$ cat config.mk
export PLATFORM = asap7
export DESIGN_NAME = bn_ctrl
export DESIGN_NICKNAME = d
export VERILOG_FILES = /design/src/rtl/bn_pkg.sv /design/src/rtl/bn_chan_counter.sv /design/src/rtl/bn_ctrl.sv
export SDC_FILE = /design/constraint.sdc
export NUM_CORES = 1
export LEC_CHECK = 0
export BUFFER_PORTS_ARGS = -buffer_cell BUFx2_ASAP7_75t_R
export CORE_AREA = 1.5 1.5 5.6 5.8
export CORNER = BC
export DETAILED_ROUTE_END_ITERATION = 12
export DIE_AREA = 0 0 7.1 7.3
export HOLD_SLACK_MARGIN = 6.0
export MAX_ROUTING_LAYER = M5
export PLACE_DENSITY = 0.43
export SETUP_SLACK_MARGIN = 15.0
export SYNTH_ARGS = -nofsm -noshare
export SYNTH_HDL_FRONTEND = slang
export SYNTH_SLANG_ARGS = --single-unit
$ cat constraint.sdc
# times in ps, capacitances in fF
create_clock -name clk_i -period 130 [get_ports clk_i]
set_input_delay 19.5 -clock clk_i [delete_from_list [all_inputs] [get_ports clk_i]]
set_output_delay 19.5 -clock clk_i [all_outputs]
set_load 5 [all_outputs]
$ cat src/rtl/bn_pkg.sv
// Shared types and helpers for the batch-norm sequencing controller.
package bn_pkg;

   typedef enum logic [1:0] {
      eEMPTY,
      eHALF,
      eFULL
   } pipe_e;

   // A one-channel frame still needs a 1-bit counter/address.
   function automatic int cnt_w(input int n);
      return (n > 1) ? $clog2(n) : 1;
   endfunction

endpackage

$ cat src/rtl/bn_chan_counter.sv
// Channel counter that wraps at SIZE, with enable and synchronous clear.
module bn_chan_counter #(
   parameter int SIZE = 1,
   parameter int W    = 1
) (
   input  logic         clk_i,
   input  logic         reset_i,
   input  logic         clr_i,
   input  logic         en_i,
   output logic [W-1:0] count_o,
   output logic         last_o
);

   localparam logic [W-1:0] MAX = W'(SIZE - 1);

   logic [W-1:0] count_q;
   logic [W-1:0] count_d;

   assign count_o = count_q;
   assign last_o  = (count_q == MAX);

   always_comb begin
      count_d = count_q;
      if (clr_i) begin
         count_d = '0;
      end else if (en_i) begin
         count_d = last_o ? '0 : count_q + 1'b1;
      end
   end

   always_ff @(posedge clk_i or negedge reset_i) begin
      if (!reset_i) begin
         count_q <= '0;
      end else begin
         count_q <= count_d;
      end
   end

endmodule

$ cat src/rtl/bn_ctrl.sv
// Two-stage enable sequencer for the BN datapath (ROM latency absorbed in stage 1).
// Optional frame counter output enabled by BN_CTRL_STATS_EN.
module bn_ctrl
   import bn_pkg::*;
#(
   parameter int INPUT_SIZE = 1,
   parameter int CNT_W      = cnt_w(INPUT_SIZE)
) (
   input  logic             clk_i,
   input  logic             reset_i,
   input  logic             flush_i,
   input  logic             valid_i,
   output logic             ready_o,
   output logic             load_o,
   output logic [CNT_W-1:0] addr_o,
   output logic             compute_en_o,
   output logic             valid_o,
   input  logic             ready_i,
   output logic             last_o,
   output logic             frame_done_o
`ifdef BN_CTRL_STATS_EN
   ,
   output logic [15:0]      frame_count_o
`endif
);

   logic  v1_q, v1_d;
   logic  v2_q, v2_d;
   logic  last1_q, last1_d;
   logic  last2_q, last2_d;
   logic  accept;
   logic  advance2;
   logic  cnt_last;
   pipe_e pipe_s;

   assign advance2     = v2_q && ready_i;
   assign compute_en_o = v1_q && (!v2_q || ready_i);
   assign ready_o      = !flush_i && (!v1_q || compute_en_o);
   assign accept       = valid_i && ready_o;
   assign load_o       = accept;

   assign valid_o      = v2_q;
   assign last_o       = last2_q && v2_q;
   assign frame_done_o = advance2 && last2_q;

   bn_chan_counter #(
      .SIZE (INPUT_SIZE),
      .W    (CNT_W)
   ) u_cnt (
      .clk_i   (clk_i),
      .reset_i (reset_i),
      .clr_i   (flush_i),
      .en_i    (accept),
      .count_o (addr_o),
      .last_o  (cnt_last)
   );

   always_comb begin
      v1_d    = accept || (v1_q && !compute_en_o);
      v2_d    = compute_en_o || (v2_q && !ready_i);
      last1_d = accept ? cnt_last : last1_q;
      last2_d = compute_en_o ? last1_q : last2_q;
      if (flush_i) begin
         v1_d    = 1'b0;
         v2_d    = 1'b0;
         last1_d = 1'b0;
         last2_d = 1'b0;
      end
   end

   always_ff @(posedge clk_i or negedge reset_i) begin
      if (!reset_i) begin
         v1_q    <= 1'b0;
         v2_q    <= 1'b0;
         last1_q <= 1'b0;
         last2_q <= 1'b0;
      end else begin
         v1_q    <= v1_d;
         v2_q    <= v2_d;
         last1_q <= last1_d;
         last2_q <= last2_d;
      end
   end

`ifdef BN_CTRL_STATS_EN
   logic [15:0] frame_cnt_q;
   logic [15:0] frame_cnt_d;

   assign frame_count_o = frame_cnt_q;

   always_comb begin
      frame_cnt_d = frame_cnt_q;
      if (flush_i) begin
         frame_cnt_d = '0;
      end else if (frame_done_o) begin
         frame_cnt_d = frame_cnt_q + 16'd1;
      end
   end

   always_ff @(posedge clk_i or negedge reset_i) begin
      if (!reset_i) begin
         frame_cnt_q <= '0;
      end else begin
         frame_cnt_q <= frame_cnt_d;
      end
   end
`endif

   always_comb begin
      unique case ({v1_q, v2_q})
         2'b00:   pipe_s = eEMPTY;
         2'b11:   pipe_s = eFULL;
         default: pipe_s = eHALF;
      endcase
   end

   // A full pipe facing a stalled consumer must refuse new words.
   a_full_stall : assert property (
      @(posedge clk_i) disable iff (!reset_i)
      (pipe_s == eFULL && !ready_i) |-> !ready_o
   );

endmodule

==> metrics.yaml, run 1 <==
ant_nets: 0
io_pins: 12
clockRootBuffer: "BUFx2"
worstSetupPathType: "flop to output pin"
ys_async_sr_fraction: 1.000
fin_tns_setup_ps: -96.49
vias_per_cell: 3.734
m4WireLength_um: 8
cp.required_ps: 111
cts_buffers: 3
cp-end-kind: "output pin"
h-tree-depth: 1
synth.area.top_cells: "DFFASRHQNx1 (49%), INVx1 (8.5%), NOR2x1 (8.5%)"
seq_area_frac_synth: 0.4883
area_growth_pct: 107.0
synth_area_per_cell_sq_um: 0.1242
ys_types: 14
r2r_cells: 5
drt_iter0_drc: 0
initial_core_util: 0.1894
dieArea_sq_um: 51.83
clk_pin_slew_ps: 7
synth_top_area_share: 0.4883
max_slew_margin: 0.9103
layout_setup_ws_ps: -20.87
core.rowCount: 15
peakVddDrop_v: 0.002827
grt_overflow: 0
period_minus_slack_ps: 150.9
period_share: 1.161
synth_top_cell_by_area: "DFFASRHQNx1"
first_global_vias: 307
powerDensity_mw_per_mm2: 19820
drive_gt1_frac: 0.6735
power.static_leakage_uw: 0.003590
holdCritPathClass: "primary input to flop"
grt_usage: 0.02878
cts_buffer_depth: 2
slew_viol_final: 0
clkSinkCount: 4
synth_most_common_cell: "INVx1"
startpoint_type: "flop"
power_uw: 127.5
io_buffers: 10
wl_m2_um: 26
max_clock_freq_mhz: 6628
coreArea_sq_um: 16.40
clk_latency_ps: 25
fin_skew_ps: 1.045
syn_inst: 25
dpl.hpwl_um: 62.70
worst_pin_slew_ps: 28.72
die_h_um: 7.300
fin_nets: 56
synth_area_sq_um: 3.106
wl_per_cell_um: 0.9620
route.detailed.drc: 0
dr.pass1.iters: 1
finalSetupViolCount: 7
grt_max_degree: 6
grt_pass1_wl_um: 124
wl_m3_um: 37
yosys_warnings: 1
tritoncts: "done"
drt-total-wl_um: 76
gp_congestion: 0.5158
via_count: 295
hold_viol_final: 0
violations: "setup timing"
status: "complete, but fails checks"
cap_viol_max_count: 0
diodes: 0
synth_commonest_cells: "INVx1 (6), DFFASRHQNx1 (4), NOR2x1 (3)"
die-width_um: 7.100
synth-seq-cells: 4
worstHoldPathCells: 3
rsz0062_at_grt: "yes"
crit_arrival_ps: 131
synth_flop_cell: "DFFASRHQNx1"
crit_fanout: 3
[cell usage in the layout (no fill, tap or decap), drive strengths merged, types with 2 or more instances in the layout]
cell type and instances:
NOR2 3, BUF 22, OR3 2, AND2 2
TIEHI 4, INV 6, DFFASRHQN 4
[repair_timing]
item | 4_1_cts | 5_1_grt
setup endpoints to repair | 7 | 9
pin swaps | 6 | 3
gates cloned | 0 | 0
hold endpoints to repair | 5 | 0
hold buffers | 3 | 0
setup buffers | 3 | 1
gates resized for setup | 20 | 0
[path summary, 6_finish.rpt]
kind / slack (ps) / start / to
max: -21 / valid_o / load_o
min: 9 / valid_i / v1_q
max reg2reg: -5 / valid_o / last2_q
min reg2reg: 49 / last1_q / last1_q
max in group asynchronous: 107 / reset_i / last2_q
min in group asynchronous: 11 / reset_i / last1_q
[layer usage]
metal  GRT usage  share of wire  vias up
M7             -              0        -
M6             -              0        0
M4       0.02271           0.11       11
M5       0.01018          0.053        0
M2       0.03586           0.34      147
M1             -              -      118
M3       0.04098           0.49       19
[per-stage QoR]
| step | cells | instance area [sq um] | worst slack, ps | util | hold WS, ps |
|---|---|---|---|---|---|
| after detailed placement | 69 | 5.103 | 0.8764 | 0.3111 | 18.69 |
| after global routing | 79 | 6.430 | -24.11 | 0.3920 | 8.692 |
| after floorplan | 28 | 3.397 | 3.269 | - | 2.597 |
| final | 79 | 6.430 | -20.87 | 0.3920 | 8.829 |
| after CTS | 78 | 6.342 | -20.81 | 0.3867 | 7.853 |
| after global placement | 69 | 5.103 | 0.2529 | 0.3111 | 18.47 |
[power breakdown]
part / internal, uW / switching (uW)
logic: 20.4 / 20.0
clock network: 30.3 / 18.2
registers: 36.5 / 2.03
total: 87.2 / 40.2
[critical path: stages (launching register included)]
cell and delay (ps):
DFFASRHQNx1 42, OR3x2 30, AND3x4 19, BUFx6f 14
[cells by family (layout without fill, tap and decap cells)]
| family | after synthesis | after routing | share of synthesized area |
|---|---|---|---|
| AO/OA/AOI/OAI | 4 | 4 | 0.1408 |
| other | 2 | 5 | 0.02817 |
| AND/OR/NAND/NOR | 8 | 8 | 0.2347 |
| buffers and inverters | 7 | 28 | 0.1080 |
| flip-flops | 4 | 4 | 0.4883 |
[sequential cells by signal, summed over array words and instances, names as in the netlist]
| signal | flops |
|---|---|
| last2_q | 1 |
| v1_q | 1 |
| valid_o | 1 |
| last1_q | 1 |
[final cells by class]
cell class | count | area, sq um
fill | 98 | 9.973
timing repair buffer | 19 | 1.881
sequential | 4 | 1.516
multi-input combinational | 12 | 1.443
tap | 30 | 0.8748
inverter | 6 | 0.2770
clock buffer | 3 | 0.2187
tie | 5 | 0.2187
(Power assumes the default switching activity.)
==> run 2: changes to the inputs <==
--- a/config.mk
+++ b/config.mk
@@ -8,11 +8,13 @@
 export BUFFER_PORTS_ARGS = -buffer_cell BUFx2_ASAP7_75t_R
 export CORE_AREA = 1.5 1.5 5.6 5.8
 export CORNER = BC
+export CTS_CLUSTER_SIZE = 16
 export DETAILED_ROUTE_END_ITERATION = 12
 export DIE_AREA = 0 0 7.1 7.3
 export HOLD_SLACK_MARGIN = 6.0
 export MAX_ROUTING_LAYER = M5
 export PLACE_DENSITY = 0.43
+export REMOVE_ABC_BUFFERS = 1
 export SETUP_SLACK_MARGIN = 15.0
 export SYNTH_ARGS = -nofsm -noshare
 export SYNTH_HDL_FRONTEND = slang
==> constraint.sdc (replaced) <==
# times in ps, capacitances in fF
create_clock -name clk_i -period 160 [get_ports clk_i]
set_input_delay 24 -clock clk_i [delete_from_list [all_inputs] [get_ports clk_i]]
set_output_delay 24 -clock clk_i [all_outputs]
set_load 5 [all_outputs]
==> metrics.yaml, run 2 (synthesized netlist as in run 1, its figures left out) <==
status: "finished clean"  # was complete, but fails checks
slew_viol_final: 0  # unchanged
p_int_uw: 67.38  # was 87.24 uW
p_comb_frac: 0.286  # was 0.317
clk_pin_slew_ps: 7  # about the same
drt-total-wl_um: 74  # was 76 um
cp-end-kind: "output pin"  # unchanged
rsz0062_at_grt: "yes"  # unchanged
reg2reg_to: "last2_q"  # unchanged
switching_share: 0.3167  # was 0.3155
cts_buffer_depth: 2  # unchanged
grt_usage: 0.02619  # was 0.02878
initial_core_util: 0.1894  # unchanged
reg2reg_slack_ps: 38  # was -5 ps
grt_pass1_wl_um: 119  # was 124 um
crit_arrival_ps: 129  # was 131 ps
dpl.hpwl_um: 60.50  # was 62.70 um
io_pins: 12  # unchanged
die_h_um: 7.300  # unchanged
dp_slack_ps: 20.52  # was 0.8764 ps
crit_fanout: 3  # unchanged
area_growth_pct: 89.17  # was 107.0%
tritoncts: "done"  # unchanged
worstHoldPathCells: 3  # unchanged
dp.cells: 68  # was 69
period_minus_slack_ps: 152.8
worst_pin_slew_ps: 29.37  # was 28.72 ps
max_slew_margin: 0.9082  # was 0.9103
grt_max_degree: 6  # unchanged
dieArea_sq_um: 51.83  # unchanged
fin_nets: 54  # was 56
clk_latency_ps: 25  # about the same
layout_commonest_cell: "BUFx2"  # unchanged
period_share: 0.9552
gp_congestion: 0.5005  # was 0.5158
dr.pass1.iters: 3  # was 1
max_clock_freq_mhz: 6543
fin_tns_setup_ps: 0  # was -96.49 ps
layout_setup_ws_ps: 7.170  # was -20.87 ps
pwr-share-seq: 0.317  # was 0.302
fin_skew_ps: 0.9387  # was 1.045 ps
finalSetupViolCount: 0  # was 7
cp.required_ps: 136  # was 111 ps
ant_nets: 0  # unchanged
r2r_cells: 4  # was 5
worstSetupPathType: "flop to output pin"  # unchanged
drt_iter0_drc: 3  # was 0
cts_buffers: 3  # unchanged
vias_per_cell: 3.636  # was 3.734
core.rowCount: 15  # unchanged
diodes: 0  # unchanged
via_count: 280  # was 295
clockRootBuffer: "BUFx2"  # unchanged
power.switching_uw: 31.23  # was 40.22 uW
io_buffers: 10  # unchanged
power.static_leakage_uw: 0.002983  # was 0.003590 uW
grt_overflow: 0  # unchanged
die-width_um: 7.100  # unchanged
reg2reg_from: "valid_o"  # unchanged
worstHoldStart: "valid_i"  # unchanged
drive_gt1_frac: 0.6170  # was 0.6735
final_cells: 77  # was 79
powerDensity_mw_per_mm2: 16780  # was 19820 mW/mm^2
min_to: "v1_q"  # unchanged
coreArea_sq_um: 16.40  # unchanged
wl_per_cell_um: 0.9610  # was 0.9620 um
hold_viol_final: 0  # unchanged
h-tree-depth: 1  # unchanged
clkSinkCount: 4  # unchanged
route.detailed.drc: 0  # unchanged
first_global_vias: 291  # was 307
final_cell_mix: "BUFx2 (12), INVx1 (6), BUFx3 (5), DFFASRHQNx1 (4), TIEHIx1 (4)"  # was BUFx2 (10), BUFx3 (6), INVx1 (5), BUFx6f (5)
cap_viol_max_count: 0  # unchanged
power.share.clock: 0.397  # was 0.381
peakVddDrop_v: 0.003599  # was 0.002827 V
startpoint_type: "flop"  # unchanged
holdCritPathClass: "primary input to flop"  # unchanged
run 2: area by class of cell:
class / instances / area [sq um]
Clock buffer: 3 / 0.2187
Timing Repair Buffer: 17 / 1.502
Multi-Input combinational cell: 12 / 1.283
Fill cell: 91 / 10.53
Tap cell: 30 / 0.8748
Sequential cell: 4 / 1.516
Inverter: 6 / 0.2624
Tie cell: 5 / 0.2187
run 2: what timing repair did:
action | in CTS | in global routing
hold buffers | 3 | 0
hold endpoints to repair | 5 | 0
pin swaps | 2 | 2
resized for setup | 9 | 2
setup buffers | 2 | 1
endpoints found under the setup margin | 4 | 5
run 2: worst max-delay path by stage:
stage | startpoint | endpoint | slack [ps] | depth (start not counted)
4_1_cts | valid_o | load_o | 7 | 3
3_5_place_dp | v1_q | load_o | 21 | 3
3_3_place_gp | v1_q | load_o | 22 | 3
2_1_floorplan | valid_o | last2_q | 32 | 3
6_report | valid_o | load_o | 7 | 3
5_1_grt | valid_o | load_o | 3 | 3
run 2: power by group through the flow:
stage	Sequential [uW]	Combinational (uW)	Clock (uW)
2_1_floorplan	32.0	14.1	0
3_3_place_gp	31.7	22.5	0
3_5_place_dp	31.7	22.5	0
4_1_cts	31.0	27.3	39.3
5_1_grt	31.4	29.4	41.9
6_report	31.3	28.2	39.1
run 2: metal layers:
layer,wire length [um],part of all wire,up-vias,track usage
M1,-,-,113,-
M2,27,0.36,144,0.03092
M4,13,0.18,3,0.02514
M3,29,0.39,20,0.03594
M7,0,0,-,-
M6,0,0,0,-
M5,3,0.041,0,0.008482
run 2: stage by stage:
step	util	power, uW	hold WS (ps)	cell area [sq um]
after floorplan	-	46.11	7.097	3.164
after global placement	0.2960	54.19	22.81	4.855
after detailed placement	0.2960	54.19	22.96	4.855
after CTS	0.3458	97.69	12.43	5.672
after global routing	0.3582	102.6	12.03	5.876
final	0.3582	98.62	12.27	5.876
run 2: critical path, stage by stage (launching register included):
cell	delay, ps
DFFASRHQNx1	41
OR3x2	29
AND3x2	17
BUFx4f	15
==> run 3: changes to the inputs <==
--- a/config.mk
+++ b/config.mk
@@ -13,9 +13,11 @@
 export DIE_AREA = 0 0 7.1 7.3
 export HOLD_SLACK_MARGIN = 6.0
 export MAX_ROUTING_LAYER = M5
-export PLACE_DENSITY = 0.43
+export PLACE_DENSITY = 0.45
 export REMOVE_ABC_BUFFERS = 1
 export SETUP_SLACK_MARGIN = 15.0
 export SYNTH_ARGS = -nofsm -noshare
 export SYNTH_HDL_FRONTEND = slang
+export SYNTH_HIERARCHICAL = 1
+export SYNTH_MINIMUM_KEEP_SIZE = 0
 export SYNTH_SLANG_ARGS = --single-unit
==> metrics.yaml, run 3 <==
gp_congestion: 0.5374  # was 0.5005
r2r_cells: 4  # unchanged
worstHoldStart: "flush_i"  # was valid_i
ys_types: 13  # was 14
worstSetupPathType: "flop to output pin"  # unchanged
timing.critical_path.buf_inv: 1  # unchanged
h-tree-depth: 1  # unchanged
yosys_warnings: 33  # was 1
finalSetupViolCount: 0  # unchanged
clkSinkCount: 4  # unchanged
final_cell_mix: "BUFx2 (10), BUFx3 (8), TIEHIx1 (5), INVx1 (4), DFFASRHQNx1 (4)"  # was BUFx2 (12), INVx1 (6), BUFx3 (5), DFFASRHQNx1 (4), TIEHIx1 (4)
die-width_um: 7.100  # unchanged
dieArea_sq_um: 51.83  # unchanged
io_pins: 12  # unchanged
synth_top_cell_by_area: "DFFASRHQNx1"  # unchanged
wl_per_cell_um: 0.9872  # was 0.9610 um
period_share: 0.9632  # was 0.9552
synth_top_area_share: 0.4483  # was 0.4883
clk_pin_slew_ps: 7  # about the same
slew_viol_final: 0  # unchanged
wl_m3_um: 30  # was 29 um
cap_viol_max_count: 0  # unchanged
critPathSlowestCell: "DFFASRHQNx1"  # unchanged
holdCritPathClass: "primary input to flop"  # unchanged
grt_overflow: 0  # unchanged
ant_nets: 0  # unchanged
route.detailed.drc: 0  # unchanged
synth_area_per_cell_sq_um: 0.1301  # was 0.1242 sq um
path_delay_family: "simple AND/OR/NAND/NOR gates"  # unchanged
drt_iter0_drc: 4  # was 3
max_slew_margin: 0.9279  # was 0.9082
cts_buffers: 3  # unchanged
core.rowCount: 15  # unchanged
via_count: 275  # was 280
crit_arrival_ps: 130  # was 129 ps
syn_inst: 26  # was 25
max_clock_freq_mhz: 6489  # was 6543 MHz
final_cells: 78  # was 77
synth.area.top_cells: "DFFASRHQNx1 (45%), AOI211x1 (10%), NOR2x1 (7.8%)"  # was DFFASRHQNx1 (49%), INVx1 (8.5%), NOR2x1 (8.5%)
fin_nets: 55  # was 54
crit_chain: "OR3x2, AND3x2, BUFx4f"  # unchanged
synth_area_sq_um: 3.383  # was 3.106 sq um
die_h_um: 7.300  # unchanged
crit_fanout: 4  # was 3
cts_buffer_depth: 2  # unchanged
startpoint_type: "flop"  # unchanged
io_buffers: 10  # unchanged
multi_input_comb_area_sq_um: 1.473  # was 1.283 sq um
ys_async_sr_fraction: 1.000  # unchanged
coreArea_sq_um: 16.40  # unchanged
rsz0062_at_grt: "yes"  # unchanged
crit_cells: 3  # unchanged
status: "finished clean"  # unchanged
power.static_leakage_uw: 0.003057  # was 0.002983 uW
ff_latch_area_sq_um: 1.516  # unchanged
grt_usage: 0.02878  # was 0.02619
cp.required_ps: 136  # about the same
clockRootBuffer: "BUFx2"  # unchanged
critPathMaxStageDelay_ps: 42  # was 41 ps
initial_core_util: 0.2063  # was 0.1894
drt-total-wl_um: 77  # was 74 um
period_minus_slack_ps: 154.1  # was 152.8 ps
synth_commonest_cells: "DFFASRHQNx1 (4), INVx1 (4), NOR2x1 (3)"  # was INVx1 (6), DFFASRHQNx1 (4), NOR2x1 (3)
fin_tns_setup_ps: 0  # unchanged
first_global_vias: 306  # was 291
fin_skew_ps: 0.7216  # was 0.9387 ps
layout_commonest_cell: "BUFx2"  # unchanged
dp.cells: 69  # was 68
cp-end-kind: "output pin"  # unchanged
clk_latency_ps: 25  # about the same
worstHoldPathCells: 2  # was 3
reg2reg_from: "valid_o"  # unchanged
grt_max_degree: 5  # was 6
m4WireLength_um: 9  # was 13 um
seq_area_frac_synth: 0.4483  # was 0.4883
dr.pass1.iters: 2  # was 3
peakVddDrop_v: 0.002514  # was 0.003599 V
drive_gt1_frac: 0.6042  # was 0.6170
synth_flop_cell: "DFFASRHQNx1"  # unchanged
worst_pin_slew_ps: 23.08  # was 29.37 ps
min_to: "v1_q"  # unchanged
hold_viol_final: 0  # unchanged
fillers: 105  # was 91
grt_pass1_wl_um: 127  # was 119 um
wl_m2_um: 33  # was 27 um
reg2reg_slack_ps: 35  # was 38 ps
reg2reg_to: "last1_q"  # was last2_q
area_growth_pct: 81.44  # was 89.17%
powerDensity_mw_per_mm2: 15770  # was 16780 mW/mm^2
vias_per_cell: 3.526  # was 3.636
tritoncts: "done"  # unchanged
dpl.hpwl_um: 68.50  # was 60.50 um
synth-seq-cells: 4  # unchanged
diodes: 0  # unchanged
-- run 3: cell count changes after synthesis --
cell and delta:
AOI211x1 +2, OR3x1 -1, INVx1 -2, BUFx2 +1
OA21x2 +1, TIEHIx1 +1, OA211x2 -1
-- run 3: routing by layer --
layer | GRT usage | part of all wire
M2 | 0.03938 | 0.43
M3 | 0.03594 | 0.39
M4 | 0.01784 | 0.12
M5 | 0.01781 | 0.052
M6 | - | 0
M7 | - | 0
-- run 3: metrics by stage --
step	util	instance area, sq um	hold WS (ps)	setup WS, ps	power [uW]
after floorplan	-	3.368	7.097	30.23	44.03
after detailed placement	0.3138	5.147	22.69	28.67	53.58
after global placement	0.3138	5.147	22.47	27.84	53.45
after CTS	0.3680	6.036	8.124	5.281	97.21
after global routing	0.3742	6.138	8.071	1.701	101.0
final	0.3742	6.138	8.912	5.886	96.78
-- run 3: cells by family (layout without fill, tap and decap cells) --
kind of cell    count (synthesis)  count (layout)  share of synthesized area
buf+inv                         6              25                    0.09483
flops                           4               4                     0.4483
other cells                     3               6                    0.03879
simple gates                    7               7                     0.1897
compound gates                  6               6                     0.2284
-- run 3: what timing repair did --
item / 4_1_cts / 5_1_grt
hold buffers: 2 / 0
pin swaps: 5 / 2
setup buffers: 3 / 1
resized for setup: 10 / 1
endpoints found under the setup margin: 4 / 5
endpoints found under the hold margin: 4 / 0
-- run 3: how the worst max path moves through the flow --
stage          slack (ps)      end  startpoint
2_1_floorplan          30  last1_q     valid_o
3_3_place_gp           28   load_o     valid_o
3_5_place_dp           29   load_o        v1_q
4_1_cts                 5   load_o     valid_o
5_1_grt                 2   load_o        v1_q
6_report                6   load_o     valid_o
-- run 3: layout make-up --
| class | instances | share of cell area |
|---|---|---|
| Timing Repair Buffer | 18 | 0.2637 |
| Multi-Input combinational cell | 13 | 0.2399 |
| Tie cell | 6 | 0.04276 |
| Tap cell | 30 | 0.1425 |
| Sequential cell | 4 | 0.2470 |
| Inverter | 4 | 0.02850 |
| Clock buffer | 3 | 0.03563 |
-- run 3: worst reg2reg max path, delay by kind of cell, from the launching register on --
family	cells	stage delay (ps)
flops	1	42
compound gates	2	24
simple gates	1	30
buf+inv	1	15
-- run 3: power by group --
group / internal [uW] / total (uW) / switching [uW] / leakage (uW)
Sequential: 28.0 / 29.5 / 1.53 / 0.000429
Combinational: 13.5 / 28.7 / 15.2 / 0.00250
Clock: 24.6 / 38.5 / 13.9 / 0.000130
Total: 66.1 / 96.8 / 30.7 / 0.00306
